===== config.mk =====
export PLATFORM = ihp-sg13g2
export DESIGN_NAME = ahb_protocol_monitor
export DESIGN_NICKNAME = d
export VERILOG_FILES = /design/src/rtl/ahb_protocol_monitor.sv
export SDC_FILE = /design/constraint.sdc
export NUM_CORES = 1
export LEC_CHECK = 0
export ABC_CLOCK_PERIOD_IN_PS = 3550
export BUFFER_PORTS_ARGS = -buffer_cell sg13g2_buf_4
export CAP_MARGIN = 20
export CORE_UTILIZATION = 48
export DETAILED_ROUTE_END_ITERATION = 10
export PLACE_DENSITY = 0.69
export SETUP_SLACK_MARGIN = 0.05
export SKIP_CTS_REPAIR_TIMING = 1
export SLEW_MARGIN = 20
export SYNTH_ARGS = -nofsm -noshare
export SYNTH_HDL_FRONTEND = slang
export SYNTH_SLANG_ARGS = --single-unit

===== constraint.sdc =====
create_clock -name hclk -period 3.55 [get_ports hclk]
set_input_delay 0.355 -clock hclk [delete_from_list [all_inputs] [get_ports hclk]]
set_output_delay 0.355 -clock hclk [all_outputs]
set_load 0.02 [all_outputs]

===== src/rtl/ahb_protocol_monitor.sv =====
// ahb_protocol_monitor
// Watches one AHB-Lite manager/subordinate link and reports protocol rule
// violations as a registered one-cycle event, sticky per-code flags and a
// saturating violation counter. Burst state, stall history, wait-state count
// and the ERROR response sequence are all tracked in RTL.
//
// Ports
//   hclk          clock, all logic on the rising edge
//   hrst          synchronous active-low reset
//   haddr         address-phase address
//   hburst        burst type (SINGLE, INCR, WRAP4, INCR4, ... INCR16)
//   hsize         transfer size, bytes = 1 << hsize, values above 2 act as 2
//   htrans        IDLE / BUSY / NONSEQ / SEQ
//   hwrite        transfer direction
//   hreadyout     subordinate ready
//   hresp         bit 0 = ERROR, bit 1 ignored
//   sticky_clr    clears sticky_flags and viol_cnt
//   viol_valid    one-cycle pulse for an edge with any enabled violation
//   viol_code     lowest-numbered violation code on that edge
//   viol_addr     haddr captured on the offending edge
//   sticky_flags  bit n set by violation code n+1
//   viol_cnt      saturating count of violating edges
//
// Violation codes: 1 ALIGN, 2 SEQ_NO_BURST, 3 ADDR_SEQ, 4 CTRL_CHANGE,
// 5 STALL_CHANGE, 6 WAIT_TIMEOUT, 7 ERR_RESP, 8 BURST_LEN.

module ahb_protocol_monitor #(
    parameter int unsigned ADDR_W   = 32,
    parameter int unsigned MAX_WAIT = 16,
    parameter int unsigned CNT_W    = 16,
    parameter logic [7:0]  CHECK_EN = 8'hFF
) (
    input  logic              hclk,
    input  logic              hrst,
    input  logic [ADDR_W-1:0] haddr,
    input  logic [2:0]        hburst,
    input  logic [2:0]        hsize,
    input  logic [1:0]        htrans,
    input  logic              hwrite,
    input  logic              hreadyout,
    input  logic [1:0]        hresp,
    input  logic              sticky_clr,
    output logic              viol_valid,
    output logic [3:0]        viol_code,
    output logic [ADDR_W-1:0] viol_addr,
    output logic [7:0]        sticky_flags,
    output logic [CNT_W-1:0]  viol_cnt
);

    localparam logic [1:0] HT_IDLE   = 2'd0;
    localparam logic [1:0] HT_BUSY   = 2'd1;
    localparam logic [1:0] HT_NONSEQ = 2'd2;
    localparam logic [1:0] HT_SEQ    = 2'd3;
    localparam logic [2:0] HB_SINGLE = 3'd0;

    localparam int unsigned WAIT_W   = 9;
    localparam logic [WAIT_W-1:0] WAIT_LIM = WAIT_W'(MAX_WAIT);

    typedef enum logic [1:0] {
        ERR_OKAY,
        ERR_ERR1,
        ERR_ERR2
    } err_state_t;

    function automatic logic [1:0] eff_size(input logic [2:0] s);
        return (s > 3'd2) ? 2'd2 : s[1:0];
    endfunction

    // Bus decode
    logic is_idle, is_busy, is_ns, is_seq, is_act, acc_ns, acc_seq;
    logic resp_unused;

    assign is_idle     = (htrans == HT_IDLE);
    assign is_busy     = (htrans == HT_BUSY);
    assign is_ns       = (htrans == HT_NONSEQ);
    assign is_seq      = (htrans == HT_SEQ);
    assign is_act      = is_ns || is_seq;
    assign acc_ns      = hreadyout && is_ns;
    assign acc_seq     = hreadyout && is_seq;
    assign resp_unused = hresp[1];

    // Burst tracker state
    logic              b_open;
    logic [2:0]        b_burst;
    logic [2:0]        b_size;
    logic              b_write;
    logic [ADDR_W-1:0] b_addr;
    logic [4:0]        b_beat;

    // Stall history
    logic              st_valid;
    logic [ADDR_W-1:0] st_addr;
    logic              st_write;
    logic [2:0]        st_size;

    // Data phase / wait counting
    logic              dp_valid;
    logic [WAIT_W-1:0] wait_cnt;

    // ERROR response FSM
    err_state_t err_state, err_next;
    logic       err_viol;

    // Derived burst values
    logic [ADDR_W-1:0] cur_bytes, b_bytes, bnd_mask, inc_addr, exp_addr;
    logic [4:0]        b_len;
    logic [2:0]        len_sh;
    logic              b_fixed, b_wrap;

    always_comb begin
        cur_bytes = ADDR_W'(1) << eff_size(hsize);
        b_bytes   = ADDR_W'(1) << eff_size(b_size);
        b_len     = 5'd0;
        len_sh    = 3'd0;
        case (b_burst)
            3'd2, 3'd3: begin b_len = 5'd4;  len_sh = 3'd2; end
            3'd4, 3'd5: begin b_len = 5'd8;  len_sh = 3'd3; end
            3'd6, 3'd7: begin b_len = 5'd16; len_sh = 3'd4; end
            default:    begin b_len = 5'd0;  len_sh = 3'd0; end
        endcase
        b_fixed  = b_burst[2] || b_burst[1];
        b_wrap   = b_fixed && !b_burst[0];
        // Wrap boundary is beats * bytes; mask selects the offset within it.
        bnd_mask = (b_bytes << len_sh) - ADDR_W'(1);
        inc_addr = b_addr + b_bytes;
        exp_addr = b_wrap ? ((b_addr & ~bnd_mask) | (inc_addr & bnd_mask)) : inc_addr;
    end

    // ERROR response FSM: next state and violation
    always_comb begin
        err_next = ERR_OKAY;
        err_viol = 1'b0;
        case (err_state)
            ERR_ERR1: begin
                if (hresp[0] && hreadyout) begin
                    err_next = ERR_ERR2;
                end else begin
                    err_viol = 1'b1;
                    err_next = ERR_OKAY;
                end
            end
            default: begin
                if (hresp[0] && !hreadyout) begin
                    err_next = ERR_ERR1;
                end else if (hresp[0] && hreadyout) begin
                    err_viol = 1'b1;
                end
            end
        endcase
    end

    always_ff @(posedge hclk) begin
        if (!hrst) begin
            err_state <= ERR_OKAY;
        end else begin
            err_state <= err_next;
        end
    end

    // Rule evaluation
    logic [7:0]       raw, masked;
    logic             any_viol;
    logic [3:0]       code_lo;
    logic             stall_chg, short_end, over_run;
    logic [CNT_W-1:0] cnt_base, cnt_next;

    always_comb begin
        stall_chg = st_valid &&
                    ((is_act && (haddr != st_addr || hwrite != st_write || hsize != st_size)) ||
                     is_idle);
        short_end = b_open && b_fixed && (b_beat < b_len) && !hresp[0] &&
                    hreadyout && (is_idle || is_ns);
        // A completed fixed burst stays registered so an extra SEQ reports
        // code 8 rather than code 2.
        over_run  = acc_seq && b_open && b_fixed && (b_beat >= b_len);

        raw    = '0;
        raw[0] = is_act && ((haddr & (cur_bytes - ADDR_W'(1))) != '0);
        raw[1] = (is_seq || is_busy) && (!b_open || b_burst == HB_SINGLE);
        raw[2] = acc_seq && b_open && (b_burst != HB_SINGLE) && (haddr != exp_addr);
        raw[3] = (is_seq || is_busy) && b_open &&
                 (hburst != b_burst || hsize != b_size || hwrite != b_write);
        raw[4] = stall_chg;
        raw[5] = dp_valid && !hreadyout && (wait_cnt == WAIT_LIM);
        raw[6] = err_viol;
        raw[7] = short_end || over_run;

        masked   = raw & CHECK_EN;
        any_viol = |masked;

        code_lo = 4'd0;
        for (int unsigned i = 0; i < 8; i++) begin
            if (masked[i] && code_lo == 4'd0) begin
                code_lo = 4'(i + 1);
            end
        end

        cnt_base = sticky_clr ? '0 : viol_cnt;
        cnt_next = (any_viol && cnt_base != '1) ? cnt_base + CNT_W'(1) : cnt_base;
    end

    // Burst tracker
    always_ff @(posedge hclk) begin
        if (!hrst) begin
            b_open  <= 1'b0;
            b_burst <= '0;
            b_size  <= '0;
            b_write <= 1'b0;
            b_addr  <= '0;
            b_beat  <= '0;
        end else begin
            if (acc_ns) begin
                b_open  <= 1'b1;
                b_burst <= hburst;
                b_size  <= hsize;
                b_write <= hwrite;
                b_addr  <= haddr;
                b_beat  <= 5'd1;
            end else if (hresp[0]) begin
                b_open <= 1'b0;
            end else if (hreadyout && is_idle) begin
                b_open <= 1'b0;
            end else if (acc_seq && b_open) begin
                b_addr <= haddr;
                if (!(b_fixed && b_beat >= b_len) && b_beat != 5'd31) begin
                    b_beat <= b_beat + 5'd1;
                end
            end
        end
    end

    // Stall history and wait-state counting
    always_ff @(posedge hclk) begin
        if (!hrst) begin
            st_valid <= 1'b0;
            st_addr  <= '0;
            st_write <= 1'b0;
            st_size  <= '0;
            dp_valid <= 1'b0;
            wait_cnt <= '0;
        end else begin
            st_valid <= !hreadyout && is_act;
            st_addr  <= haddr;
            st_write <= hwrite;
            st_size  <= hsize;

            if (hreadyout) begin
                dp_valid <= acc_ns || acc_seq;
                wait_cnt <= '0;
            end else if (dp_valid && wait_cnt <= WAIT_LIM) begin
                // Counter stops one past the limit so the timeout reports once.
                wait_cnt <= wait_cnt + WAIT_W'(1);
            end
        end
    end

    // Registered outputs
    always_ff @(posedge hclk) begin
        if (!hrst) begin
            viol_valid   <= 1'b0;
            viol_code    <= '0;
            viol_addr    <= '0;
            sticky_flags <= '0;
            viol_cnt     <= '0;
        end else begin
            viol_valid   <= any_viol;
            viol_code    <= code_lo;
            if (any_viol) begin
                viol_addr <= haddr;
            end
            sticky_flags <= (sticky_clr ? 8'h00 : sticky_flags) | masked;
            viol_cnt     <= cnt_next;
        end
    end

endmodule


# After elaboration in Yosys (flattened, before gate mapping)
# Cells that the tools add are included.
[classes]
shifts = 3
bitwise = 9
magnitude_cmp = 5
addsub = 6
mux = 35
reduce_logical = 77
n_eq_ne = 22
[op_table]
columns = ["operator", "count"]
rows = [
  ["$mux W32", 5],
  ["$and A32 B32 Y32", 3],
  ["$ne A32 B32 Y1", 2],
  ["$shl A1 B2 Y32 const A", 2],
  ["$sub A32 B1 Y32 const B", 2],
  ["$logic_and A1 B1 Y1", 36],
  ["$add A32 B32 Y32", 1],
  ["$mux W16", 2],
  ["$not A32 Y32", 1],
  ["$or A32 B32 Y32", 1],
  ["$reduce_bool A32 Y1", 1],
  ["$shl A32 B3 Y32", 1],
  ["$logic_not A4 Y1", 7],
  ["$mux W4", 7],
  ["$add A16 B1 Y16 const B", 1],
  ["$ne A16 B16 Y1 const B", 1],
  ["$pmux W5 S3", 1],
  ["$mux W1", 14],
  ["$eq A3 B3 Y1 const B", 4],
  ["$logic_or A1 B1 Y1", 12],
  ["$reduce_or A2 Y1", 6],
  ["$add A9 B1 Y9 const B", 1],
  ["$eq A9 B5 Y1 const B", 1],
  ["$le A9 B5 Y1 const B", 1],
  ["other kinds (25)", 44],
]
[totals]
register_bits = 155
elab_cells = 177
output_inout_bits = 61
input_bits = 47

# Depth between registers and ports, before layout
# Gate-level depths: netlist of the first run.
[logic_depth]
ltp_word = 29
ltp_mapped = 16
depth_no_buf = 9

# Worst setup path after synthesis of the first run
# No wires, ideal clock.
[synth_timing]
path_kind = "flip-flop to flip-flop"
from = "register b_burst[2]"
to = "register viol_addr[16]"
setup_time_ps = 119
synth_period_minus_slack_ps = 1948
path_stages_with_launch = 17
required_ps = 3431
setup_slack_ps = 1602
n_path_buf = 7
arrival_time_ps = 1829
path_cell_list = "dfrbpq_1 > buf_8 > or2_2 > buf_2 > a221oi_1 > buf_4 > buf_8 > nand2_1 > or4_2 > a22oi_1 > and4_1 > nand3_1 > buf_2 > buf_8 > buf_8 > and4_1 > a21o_1"
[synth_between]
elab_chain_cells = 12
word_cells_on_any_way = 42
cone_classes = "add/sub: 1; order compare: 2; eq/ne: 8; shift: 1; mux: 3; bitwise: 4; reduce/logical: 23"
[synth_lines]
columns = ["element", "line_no", "source"]
rows = [
  ["start, declared", "84", "logic [2:0] b_burst;"],
  ["start signal, assigned", "214", "b_burst <= hburst;"],
  ["$eq A3 B3 Y1 / $eq A3 B2 Y1 (equally long branches)", "115", "case (b_burst)"],
  ["$reduce_or A2 Y1", "115", ""],
  ["$pmux W3 S3", "115", ""],
  ["$shl A32 B3 Y32", "124", "bnd_mask = (b_bytes << len_sh) - ADDR_W'(1);"],
  ["$sub A32 B1 Y32", "124", ""],
  ["$not A32 Y32", "126", "exp_addr = b_wrap ? ((b_addr & ~bnd_mask) | (inc_addr & bnd_mask)) : inc_addr;"],
  ["$and A32 B32 Y32", "126", ""],
  ["$or A32 B32 Y32", "126", ""],
  ["$mux W32", "126", ""],
  ["$ne A32 B32 Y1", "180", "raw[2] = acc_seq && b_open && (b_burst != HB_SINGLE) && (haddr != exp_addr);"],
  ["$logic_and A1 B1 Y1", "180", ""],
  ["$reduce_or A8 Y1 *", "189", "any_viol = |masked;"],
  ["end signal, assigned", "269", "viol_addr <= haddr;"],
  ["end, declared", "45", "output logic [ADDR_W-1:0] viol_addr,"],
]
# Mark *: on every way between the ends. The rest lies on a longest branch, timed or not.
# A chain may end at the register's enable or synchronous reset.

# Worst setup path after layout of the first run
[layout_timing]
from = "register b_size[0]"
to = "register viol_addr[18]"
[layout_between]
elab_chain_cells = 12
word_cells_on_any_way = 18
cone_classes = "add/sub: 2; order compare: 1; eq/ne: 2; shift: 2; mux: 2; bitwise: 4; reduce/logical: 5"
[layout_lines]
columns = ["element", "line_no", "source"]
rows = [
  ["start, declared", "85", "logic [2:0] b_size;"],
  ["start signal, assigned", "215", "b_size <= hsize;"],
  ["$gt A3 B2 Y1", "66", "return (s > 3'd2) ? 2'd2 : s[1:0];"],
  ["$mux W2", "66", ""],
  ["$shl A1 B2 Y32", "112", "b_bytes = ADDR_W'(1) << eff_size(b_size);"],
  ["$shl A32 B3 Y32", "124", ""],
  ["$sub A32 B1 Y32", "124", ""],
  ["$not A32 Y32", "126", ""],
  ["$and A32 B32 Y32", "126", ""],
  ["$or A32 B32 Y32", "126", ""],
  ["$mux W32", "126", ""],
  ["$ne A32 B32 Y1", "180", ""],
  ["$logic_and A1 B1 Y1", "180", ""],
  ["$reduce_or A8 Y1 *", "189", ""],
]
# Marks and branches as above.

==> flow_metrics.env, run 1 <==
export IMPL_yosysSeqAreaShare=0.4654
export IMPL_routabilityCongestion=0.4718
export IMPL_grt_pass1_wl_um=48960
export IMPL_synth_seq_cells=155
export IMPL_core_um2=33360
export IMPL_post_place_ws_ps=650.1
export IMPL_grt_antenna_before_repair=0
export IMPL_clk_latency_ps=370
export IMPL_final_cells=1242
export IMPL_tightest_slew_ps=433.3
export IMPL_vias=6942
export IMPL_startpoint_type="flip-flop"
export IMPL_drc=0
export IMPL_final_nets=1286
export IMPL_skew_ps=6.043
export IMPL_finalHoldViolations=0
export IMPL_crit_chain="o21ai_1 -> a221oi_1 -> nand4_1 -> xnor2_1 -> nand3_1 -> a221oi_1 -> nand3_1 -> a21oi_2 -> buf_1 -> buf_1 -> a21o_1"
export IMPL_max_freq_mhz=343.2
export IMPL_r2r_slack_ps=640
export IMPL_drv_fanout=1
export IMPL_synth_top_cell_by_area="dfrbpq_1"
export IMPL_crit_path_max_fanout=8
export IMPL_slew_limit_headroom=0.8272
export IMPL_min_period_ps=2914
export IMPL_vias_per_cell=5.589
export IMPL_cts_tree="built"
export IMPL_critical_path_class="flip-flop to flip-flop"
export IMPL_fin_ws_ps=636.2
export IMPL_finalWirelength_um=31290
export IMPL_violations="max-fanout violations"
export IMPL_syn2layout_area_growth_pct=22.25
export IMPL_grt_pass1_vias=7178
export IMPL_rows=48
export IMPL_whs_path_depth=2
export IMPL_grt_usage=0.08778
export IMPL_max_stage_delay_ps=430
export IMPL_timing_final_crit_share=0.8208
export IMPL_peakVddDrop_v=0.004408
export IMPL_end_kind="flip-flop"
export IMPL_layout_drive_gt1_share=0.1361
export IMPL_synthTopCellsByCount="dfrbpq_1 (155), and2_1 (78), nor2_1 (66)"
export IMPL_ys_top_cells_by_area="dfrbpq_1 (47%), xnor2_1 (5.6%), mux2_1 (4.6%), and2_1 (4.3%), and4_1 (3.7%)"
export IMPL_leakagePower_nw=964.6
export IMPL_clk_pin_slew_worst_paths_ps=30
export IMPL_cts_buffers=49
export IMPL_synth_cells=944
export IMPL_slew_violations=0
export IMPL_cts_buffer_depth=3
export IMPL_n_fill_cell=1741
export IMPL_reg2regPathDepth=11
export IMPL_drtIter0Drc=294
export IMPL_wl_per_cell_um=25.19
export IMPL_ioPinCount=108
export IMPL_dr_pass1_iters=4
export IMPL_dieArea_um2=48130
export IMPL_die_w_um=219.4
export IMPL_setup_viol=0
export IMPL_yosysUniqueCellTypes=39
export IMPL_start_util=0.4892
export IMPL_n_tap_cell=0
export IMPL_clock_sinks=155
export IMPL_port_buffers=106
export IMPL_placed_cells=1188
export IMPL_crit_arrival_ps=3160
export IMPL_min_path_type="primary input to flip-flop"
export IMPL_syn_avg_cell_area_um2=17.28
export IMPL_cts_root_buf="buf_8"
export IMPL_synth_top_area_share=0.4654
export IMPL_maxCapViolations=0
export IMPL_htreeDepth=5
export IMPL_grt_max_degree=17
export IMPL_synthesis_area_um2=16320
export IMPL_drtAntennaViolNets=0
export IMPL_hpwl_um=24350
export IMPL_grt_overflow_total=0
export IMPL_synthFlopType="dfrbpq_1"
export IMPL_tns_ps=0
export IMPL_n_antenna_cell=0
export IMPL_status="complete, but fails checks"
export IMPL_rsz0062_at_grt="no"
export IMPL_dieHeight_um=219.4
export IMPL_synth_most_common_cell="dfrbpq_1"
export IMPL_powerDensity_nw_per_um2=240.6
export IMPL_required_ps=3800
export IMPL_cp_slowest_cell="a221oi_1"
export IMPL_yosysWarnings=1
worst max-delay path, delay by kind of cell (launching register included):
family                 cells  cell delay (ps)
flip-flops                 1              260
buffers and inverters      2              320
XOR/XNOR                   1              140
AO/OA/AOI/OAI              5             1290
AND/OR/NAND/NOR            3              770
registers in the layout (all words and copies together), names as in the netlist:
name and count:
st_valid 1, viol_code 4, b_addr 32, b_burst 3
b_open 1, st_addr 32, b_beat 5, viol_addr 32
wait_cnt 9, viol_cnt 16, dp_valid 1, sticky_flags 8
viol_valid 1, st_size 3, b_write 1, b_size 3
st_write 1, err_state 2
layer usage:
metal   up-vias  GRT usage  wire (um)
Metal3       75     0.1455      14530
Metal5        -          0          0
Metal2     3081     0.2122      16320
Metal4        0          0        445
Metal1     3786          -          -
power by group:
part / internal, W / switching, W
combinational: 0.000168 / 0.000202
clock: 0.00134 / 0.000606
sequential: 0.00245 / 0.0000326
cell usage in the layout (no fill, tap or decap):
| master | instances |
|---|---|
| nor4_1 | 10 |
| and3_1 | 45 |
| a21oi_1 | 50 |
| buf_16 | 16 |
| nor2b_1 | 6 |
| and2_1 | 78 |
| and4_1 | 42 |
| buf_4 | 107 |
| buf_8 | 33 |
| xor2_1 | 27 |
| or2_1 | 2 |
| mux2_1 | 41 |
| or2_2 | 1 |
| o21ai_1 | 18 |
| nor4_2 | 3 |
| nor3_1 | 27 |
| nand2_1 | 52 |
| nand4_1 | 24 |
| dfrbpq_1 | 155 |
| nand3_1 | 30 |
| nor2_2 | 2 |
| inv_1 | 45 |
| tiehi | 155 |
| a21o_1 | 37 |
| nor3_2 | 1 |
| or3_1 | 7 |
| a21oi_2 | 1 |
| nand3b_1 | 2 |
| a221oi_1 | 6 |
| or4_2 | 1 |
| mux2_2 | 3 |
| nor2_1 | 66 |
| or4_1 | 1 |
| xnor2_1 | 63 |
| buf_2 | 1 |
| nand2b_1 | 15 |
| a22oi_1 | 5 |
| buf_1 | 64 |
worst paths after layout:
kind | to | from
max reg2reg | viol_addr[18]$_SDFFE_PN0P_ | b_size[0]$_SDFFE_PN0P_
max | viol_addr[18]$_SDFFE_PN0P_ | b_size[0]$_SDFFE_PN0P_
min reg2reg | wait_cnt[6]$_SDFFE_PP0P_ | wait_cnt[6]$_SDFFE_PP0P_
min | err_state[0]$_SDFF_PP0_ | hresp[0]
kinds of logic after synthesis:
family	Yosys count	synth area share
simple gates	415	0.2513
compound gates	117	0.07616
flops	155	0.4654
xor+xnor	90	0.08006
buf+inv	122	0.07739
mux	44	0.04926
other cells	1	0.0004448
stage by stage:
| step | power (W) | instance area, um2 | hold WS, ps | util |
|---|---|---|---|---|
| 6_report | 0.004798 | 19950 | 159.0 | 0.5980 |
| 2_1_floorplan | 0.002742 | 17430 | 252.2 | - |
| 3_5_place_dp | 0.002869 | 18420 | 264.2 | 0.5521 |
| 5_1_grt | 0.004945 | 19950 | 126.7 | 0.5980 |
| 3_3_place_gp | 0.002864 | 18420 | 262.8 | 0.5521 |
| 4_1_cts | 0.004817 | 19950 | 133.6 | 0.5980 |
cell type report:
type / instances / area (um2) / area share
sequential: 155 / 7593 / 0.3807
tie: 155 / 1125 / 0.05639
multi-input combinational: 666 / 7454 / 0.3737
inverter: 40 / 217.7 / 0.01092
timing repair buffer: 172 / 2027 / 0.1016
clock buffer: 49 / 1504 / 0.07540
clock inverter: 5 / 27.22 / 0.001364
(Power assumes the default switching activity.)
==> run 2, diff against run 1 <==
Settings changed: ABC_AREA set to 1, ABC_CLOCK_PERIOD_IN_PS 3550 to 2900.
Clock period 3.55 ns to 2.9 ns, I/O delays scaled along.
==> run 2 against run 1 <==
The flow still finishes with violations (max-fanout violations). Total power grew 22%. Via count grew 2.4%. Non-clock buffer count shrank 4. Clock-buffer cell count is the same. Clock power grew 21%. Clock skew shrank 0.66 ps. Register-to-register slack lost 400 ps. Sequential power grew 23%. Die area shrank 7.5%. Combinational power grew 23%. Setup slack lost 400 ps. Maximum frequency grew 9.4%.
==> flow_metrics.env, run 2 <==
export IMPL_rsz0062_at_grt="no"
export IMPL_dieHeight_um=211.0
export IMPL_drtAntennaViolNets=0
export IMPL_syn_avg_cell_area_um2=14.78
export IMPL_grt_pass1_vias=7148
export IMPL_drtIter0Drc=363
export IMPL_busiest_layer="Metal2"
export IMPL_critical_path_class="flip-flop to flip-flop"
export IMPL_reg_largest_list="b_addr x32, st_addr x32, viol_addr x32"
export IMPL_routabilityCongestion=0.5037
export IMPL_metal3_usage=0.1407
export IMPL_htreeDepth=5
export IMPL_die_w_um=211.0
export IMPL_gr_usage_metal4=0.001093
export IMPL_grt_max_degree=17
export IMPL_cts_buffers=49
export IMPL_yosysWarnings=1
export IMPL_synthesis_area_um2=14870
export IMPL_rows=46
export IMPL_startpoint_type="flip-flop"
export IMPL_wl_per_cell_um=21.87
export IMPL_synth_top_cell_by_area="dfrbpq_1"
export IMPL_yosysUniqueCellTypes=31
export IMPL_maxCapViolations=0
export IMPL_n_tap_cell=0
export IMPL_required_ps=3150
export IMPL_crit_path_max_fanout=6
export IMPL_cts_buffer_depth=3
export IMPL_post_place_ws_ps=156.1
export IMPL_crit_arrival_ps=2910
export IMPL_n_antenna_cell=0
export IMPL_yosysSeqAreaShare=0.5108
export IMPL_start_util=0.4866
export IMPL_peakVddDrop_v=0.005322
export IMPL_min_to="st_addr[6]$_SDFF_PN0_"
export IMPL_final_nets=1380
export IMPL_core_um2=30550
export IMPL_cts_root_buf="buf_8"
export IMPL_grt_overflow_total=0
export IMPL_grt_usage=0.08771
export IMPL_syn2layout_area_growth_pct=28.87
export IMPL_grt_pass1_wl_um=45480
export IMPL_clk_latency_ps=370
export IMPL_grt_antenna_before_repair=0
export IMPL_end_kind="flip-flop"
export IMPL_reg2regPathDepth=22
export IMPL_metal4WireLength_um=862
export IMPL_slew_violations=0
export IMPL_drv_fanout=1
export IMPL_cts_tree="built"
export IMPL_layout_drive_gt1_share=0.1467
export IMPL_violations="max-fanout violations"
export IMPL_use_metal2=0.2172
export IMPL_tightest_slew_ps=308.1
export IMPL_r2r_start="b_addr[0]$_SDFFE_PN0P_"
export IMPL_max_freq_mhz=375.5
export IMPL_min_from="haddr[6]"
export IMPL_synth_seq_cells=155
export IMPL_tns_ps=0
export IMPL_port_buffers=106
export IMPL_synthFlopType="dfrbpq_1"
export IMPL_dr_pass1_iters=4
export IMPL_fin_ws_ps=237.2
export IMPL_synth_cells=1006
export IMPL_clock_sinks=155
export IMPL_vias=7112
export IMPL_vias_per_cell=5.323
export IMPL_timing_final_crit_share=0.9182
export IMPL_layout_commonest_cell="nand2_1"
export IMPL_finalWirelength_um=29220
export IMPL_synth_most_common_cell="nand2_1"
export IMPL_synth_top_area_share=0.5108
export IMPL_clk_pin_slew_worst_paths_ps=30
export IMPL_synthTopCellsByCount="nand2_1 (165), inv_1 (158), dfrbpq_1 (155)"
export IMPL_status="complete, but fails checks"
export IMPL_r2r_end="viol_cnt[3]$_SDFF_PN0_"
export IMPL_layout_common_cells="nand2_1 (165), inv_1 (163), dfrbpq_1 (155), tiehi (155), buf_4 (113)"
export IMPL_ioPinCount=108
export IMPL_ys_top_cells_by_area="dfrbpq_1 (51%), nand2_1 (8.1%), a21oi_1 (6.3%), inv_1 (5.8%), o21ai_1 (4.8%)"
export IMPL_drc=0
export IMPL_dieArea_um2=44510
export IMPL_wl_metal2_um=15170
export IMPL_min_period_ps=2663
export IMPL_finalHoldViolations=0
export IMPL_setup_viol=0
export IMPL_dr_wl_metal3_um=13190
export IMPL_powerDensity_nw_per_um2=306.6
export IMPL_slew_limit_headroom=0.8771
export IMPL_leakagePower_nw=829.5
export IMPL_hpwl_um=22990
export IMPL_skew_ps=5.382
export IMPL_whs_path_depth=3
export IMPL_place_area_um2=17550
export IMPL_r2r_slack_ps=240
export IMPL_min_path_type="primary input to flip-flop"
export IMPL_stdcell_area_um2=19160
[run 2: cell types whose count changed in the layout (fill, tap and decap cells not counted), moves of 37 or more]
cell / before / now
inv_1: 45 / 163
nand2_1: 52 / 165
and2_1: 78 / 5
o21ai_1: 18 / 78
a21oi_1: 50 / 103
and3_1: 45 / 0
and4_1: 42 / 0
mux2_1: 41 / 0
a21o_1: 37 / 0
[run 2: per-layer routing]
metal | up-vias | share of wire
Metal1 | 3877 | -
Metal2 | 3114 | 0.52
Metal3 | 119 | 0.45
Metal4 | 2 | 0.030
Metal5 | - | 0
[run 2: cell type report]
class	count	area [um2]
tie	155	1125
multi-input combinational	646	5962
clock inverter	5	27.22
fill	1594	11390
timing repair buffer	168	2085
inverter	158	860.0
sequential	155	7593
clock buffer	49	1504
[run 2: cell families (layout without fill, tap and decap cells)]
| family | count (synthesis) | count (layout) | synth area share |
|---|---|---|---|
| other | 1 | 155 | 0.0004882 |
| flip-flops | 155 | 155 | 0.5108 |
| AO/OA/AOI/OAI | 208 | 208 | 0.1314 |
| buffers and inverters | 204 | 380 | 0.08764 |
| XOR/XNOR | 54 | 54 | 0.05273 |
| AND/OR/NAND/NOR | 384 | 384 | 0.2169 |
[run 2: worst max-delay path by stage]
stage	start	end	slack, ps	cells after the start
final	b_addr[0]$_SDFFE_PN0P_	viol_cnt[3]$_SDFF_PN0_	240	22
after global routing	b_addr[0]$_SDFFE_PN0P_	viol_cnt[3]$_SDFF_PN0_	20	22
after CTS	b_addr[0]$_SDFFE_PN0P_	viol_addr[7]$_SDFFE_PN0P_	110	20
after detailed placement	b_addr[0]$_SDFFE_PN0P_	viol_addr[3]$_SDFFE_PN0P_	160	20
after global placement	b_addr[0]$_SDFFE_PN0P_	viol_addr[5]$_SDFFE_PN0P_	270	19
after floorplan	b_size[0]$_SDFFE_PN0P_	viol_addr[10]$_SDFFE_PN0P_	810	20
[run 2: where the power goes]
part / switching [W] / internal (W) / total, W
combinational: 0.000265 / 0.000188 / 0.000454
sequential: 0.0000447 / 0.00302 / 0.00306
clock: 0.000719 / 0.00164 / 0.00236
[run 2: per-stage QoR]
stage | total power (W) | cells | hold WS (ps) | utilization
2_1_floorplan | 0.003339 | 1160 | 254.6 | -
3_3_place_gp | 0.003525 | 1274 | 266.4 | 0.5746
3_5_place_dp | 0.003532 | 1274 | 268.2 | 0.5746
4_1_cts | 0.005906 | 1328 | 55.16 | 0.6247
5_1_grt | 0.006068 | 1336 | 52.63 | 0.6271
6_report | 0.005873 | 1336 | 75.25 | 0.6271
[run 2: critical path, cell delays in order (launching register included)]
cell and delay [ps]:
dfrbpq_1 230, nor2_1 50, o21ai_1 160, nand4_1 150, buf_2 120, nor3_2 190
buf_2 140, nand3_1 160, nor3_2 170, nand2_1 90, nand2b_1 50, nand2_1 50
nor2b_2 90, nor2b_2 80, nand3_1 60, nand2_2 70, nand2_2 50, buf_4 110
buf_1 130, nand3_1 120, nor3_1 160, nor2b_1 70, nor2b_1 50
==> run 3, diff against run 2 <==
Settings changed: CELL_PAD_IN_SITES_DETAIL_PLACEMENT set to 1, CELL_PAD_IN_SITES_GLOBAL_PLACEMENT set to 2, CORE_MARGIN set to 30, CORE_UTILIZATION 48 to 38, PLACE_DENSITY 0.69 to not set, PLACE_DENSITY_LB_ADDON set to 0.1.
==> run 3 against run 2 <==
The flow still finishes with violations (max-fanout violations). Clock-buffer cell count unchanged. Final cell count rose by 0.82%. Register-to-register slack better by 90 ps. Non-clock buffer count is 11 higher. Flip-flop and latch count unchanged. Hold slack about the same. Design area grew 0.59%. First-iteration DRC count fell by 15%. Critical path type unchanged. Total power is 0.88% higher. Sequential power is essentially flat. Critical path depth shrank 1. Routed wire length increased by 17%.
==> flow_metrics.env, run 3 (synthesized netlist as in run 2, its figures left out) <==
export IMPL_status="complete, but fails checks"
export IMPL_violations="max-fanout violations"
export IMPL_skew_ps=5.103
export IMPL_rows=52
export IMPL_tns_ps=0
export IMPL_cts_root_buf="buf_8"
export IMPL_peakVddDrop_v=0.006691
export IMPL_multi_input_area_um2=5966
export IMPL_hpwl_um=27560
export IMPL_clk_latency_ps=370
export IMPL_reg_largest_list="b_addr x32, st_addr x32, viol_addr x32"
export IMPL_routabilityCongestion=0.5034
export IMPL_clk_pin_slew_worst_paths_ps=30
export IMPL_start_util=0.3834
export IMPL_cts_tree="built"
export IMPL_layout_drive_gt1_share=0.1477
export IMPL_grt_usage=0.06898
export IMPL_slew_violations=0
export IMPL_tightest_slew_ps=337.3
export IMPL_grt_pass1_wl_um=52460
export IMPL_r2r_start="b_burst[2]$_SDFFE_PN0P_"
export IMPL_startpoint_type="flip-flop"
export IMPL_required_ps=3150
export IMPL_clock_sinks=155
export IMPL_grt_antenna_before_repair=0
export IMPL_maxCapViolations=0
export IMPL_syn2layout_area_growth_pct=29.62
export IMPL_path_delay_family="simple AND/OR/NAND/NOR gates"
export IMPL_crit_buf_inv=2
export IMPL_dieHeight_um=257.8
export IMPL_utilization=0.4969
export IMPL_r2r_slack_ps=330
export IMPL_vias=7076
export IMPL_grt_max_degree=17
export IMPL_rsz0062_at_grt="no"
export IMPL_drv_fanout=1
export IMPL_grt_pass1_vias=7692
export IMPL_fin_ws_ps=331.7
export IMPL_cp_slowest_cell="dfrbpq_1"
export IMPL_n_tap_cell=0
export IMPL_final_nets=1391
export IMPL_layout_common_cells="nand2_1 (165), inv_1 (163), dfrbpq_1 (155), tiehi (155), buf_4 (115)"
export IMPL_grt_overflow_total=0
export IMPL_cts_buffers=49
export IMPL_max_freq_mhz=389.4
export IMPL_critical_path_class="flip-flop to flip-flop"
export IMPL_crit_top_cell="nand2_1"
export IMPL_crit_chain="nor2_2 -> nor2_2 -> nor3_2 -> and2_1 -> buf_1 -> nand4_1 -> nand2_1 -> nor2_1 -> nor2_1 -> nand2_1 -> nor2b_1 -> nand2_1 -> nor2_1 -> nand3_1 -> nand2_2 -> buf_1 -> nand2_1 -> nand2_1 -> nand3_1 -> nor2_1 -> nor3_1"
export IMPL_drc=0
export IMPL_min_path_type="primary input to flip-flop"
export IMPL_slew_limit_headroom=0.8655
export IMPL_cts_buffer_depth=3
export IMPL_crit_arrival_ps=2820
export IMPL_whs_path_depth=3
export IMPL_drtAntennaViolNets=0
export IMPL_setup_viol=0
export IMPL_critPathLaunch="b_burst[2]$_SDFFE_PN0P_"
export IMPL_htreeDepth=5
export IMPL_end_kind="flip-flop"
export IMPL_timing_final_crit_share=0.8856
export IMPL_dr_pass1_iters=4
export IMPL_r2r_end="viol_code[1]$_SDFF_PP0_"
export IMPL_path_depth=21
export IMPL_powerDensity_nw_per_um2=307.5
export IMPL_reg2regPathDepth=21
export IMPL_post_place_ws_ps=284.4
export IMPL_drtIter0Drc=310
export IMPL_wl_per_cell_um=25.46
export IMPL_die_w_um=257.8
export IMPL_min_period_ps=2568
export IMPL_finalWirelength_um=34300
export IMPL_finalHoldViolations=0
export IMPL_port_buffers=106
export IMPL_dieArea_um2=66450
export IMPL_crit_path_end="viol_code[1]$_SDFF_PP0_"
export IMPL_layout_commonest_cell="nand2_1"
export IMPL_n_antenna_cell=0
export IMPL_vias_per_cell=5.253
export IMPL_leakagePower_nw=1203
export IMPL_crit_path_max_fanout=7
export IMPL_core_um2=38780
export IMPL_max_stage_delay_ps=240
export IMPL_ioPinCount=108
export IMPL_seqCellArea_um2=7593
export IMPL_n_fill_cell=2728
==> run 3: cell count changes in the layout (fill, tap and decap cells not counted) <==
cell	previous run	this run
buf_4	113	115
buf_8	35	36
nor2_1	52	51
nor2_2	5	6
buf_2	7	6
buf_1	46	55
==> run 3: per-stage QoR <==
stage	power, W	std cells	area [um2]	hold slack, ps
floorplan	0.003339	1160	15980	254.6
global placement	0.003547	1283	17640	265.2
detailed placement	0.003556	1283	17640	268.2
CTS	0.005970	1337	19170	51.19
global route	0.006127	1347	19270	38.81
finish	0.005925	1347	19270	74.88
==> run 3: area by class of cell <==
class | count | area share
Sequential cell | 155 | 0.3941
Timing Repair Buffer | 179 | 0.1138
Clock inverter | 5 | 0.001412
Multi-Input combinational cell | 646 | 0.3096
Tie cell | 155 | 0.05838
Inverter | 158 | 0.04463
Clock buffer | 49 | 0.07806
==> run 3: worst min path at each step <==
stage | from | end | slack [ps]
after floorplan | wait_cnt[8]$_SDFFE_PP0P_ | wait_cnt[8]$_SDFFE_PP0P_ | 250
after global placement | wait_cnt[8]$_SDFFE_PP0P_ | wait_cnt[8]$_SDFFE_PP0P_ | 270
after global routing | haddr[5] | st_addr[5]$_SDFF_PN0_ | 40
after CTS | haddr[17] | st_addr[17]$_SDFF_PN0_ | 50
final | haddr[19] | st_addr[19]$_SDFF_PN0_ | 70
after detailed placement | wait_cnt[6]$_SDFFE_PP0P_ | wait_cnt[6]$_SDFFE_PP0P_ | 270
==> run 3: layer usage <==
layer	part of all wire	GRT usage	up-vias	wire length, um
Metal1	-	-	3907	-
Metal3	0.45	0.1114	45	15370
Metal5	0	0	-	0
Metal4	0.0098	0	0	336
Metal2	0.54	0.1705	3124	18590
==> run 3: report_power, final <==
group	internal (W)	switching, W
logic	0.000190	0.000276
registers	0.00302	0.0000451
clock network	0.00164	0.000757
==> run 3: worst min-delay path, stage by stage <==
cell and delay (ps):
buf_4 70, nand2_1 30, inv_1 20
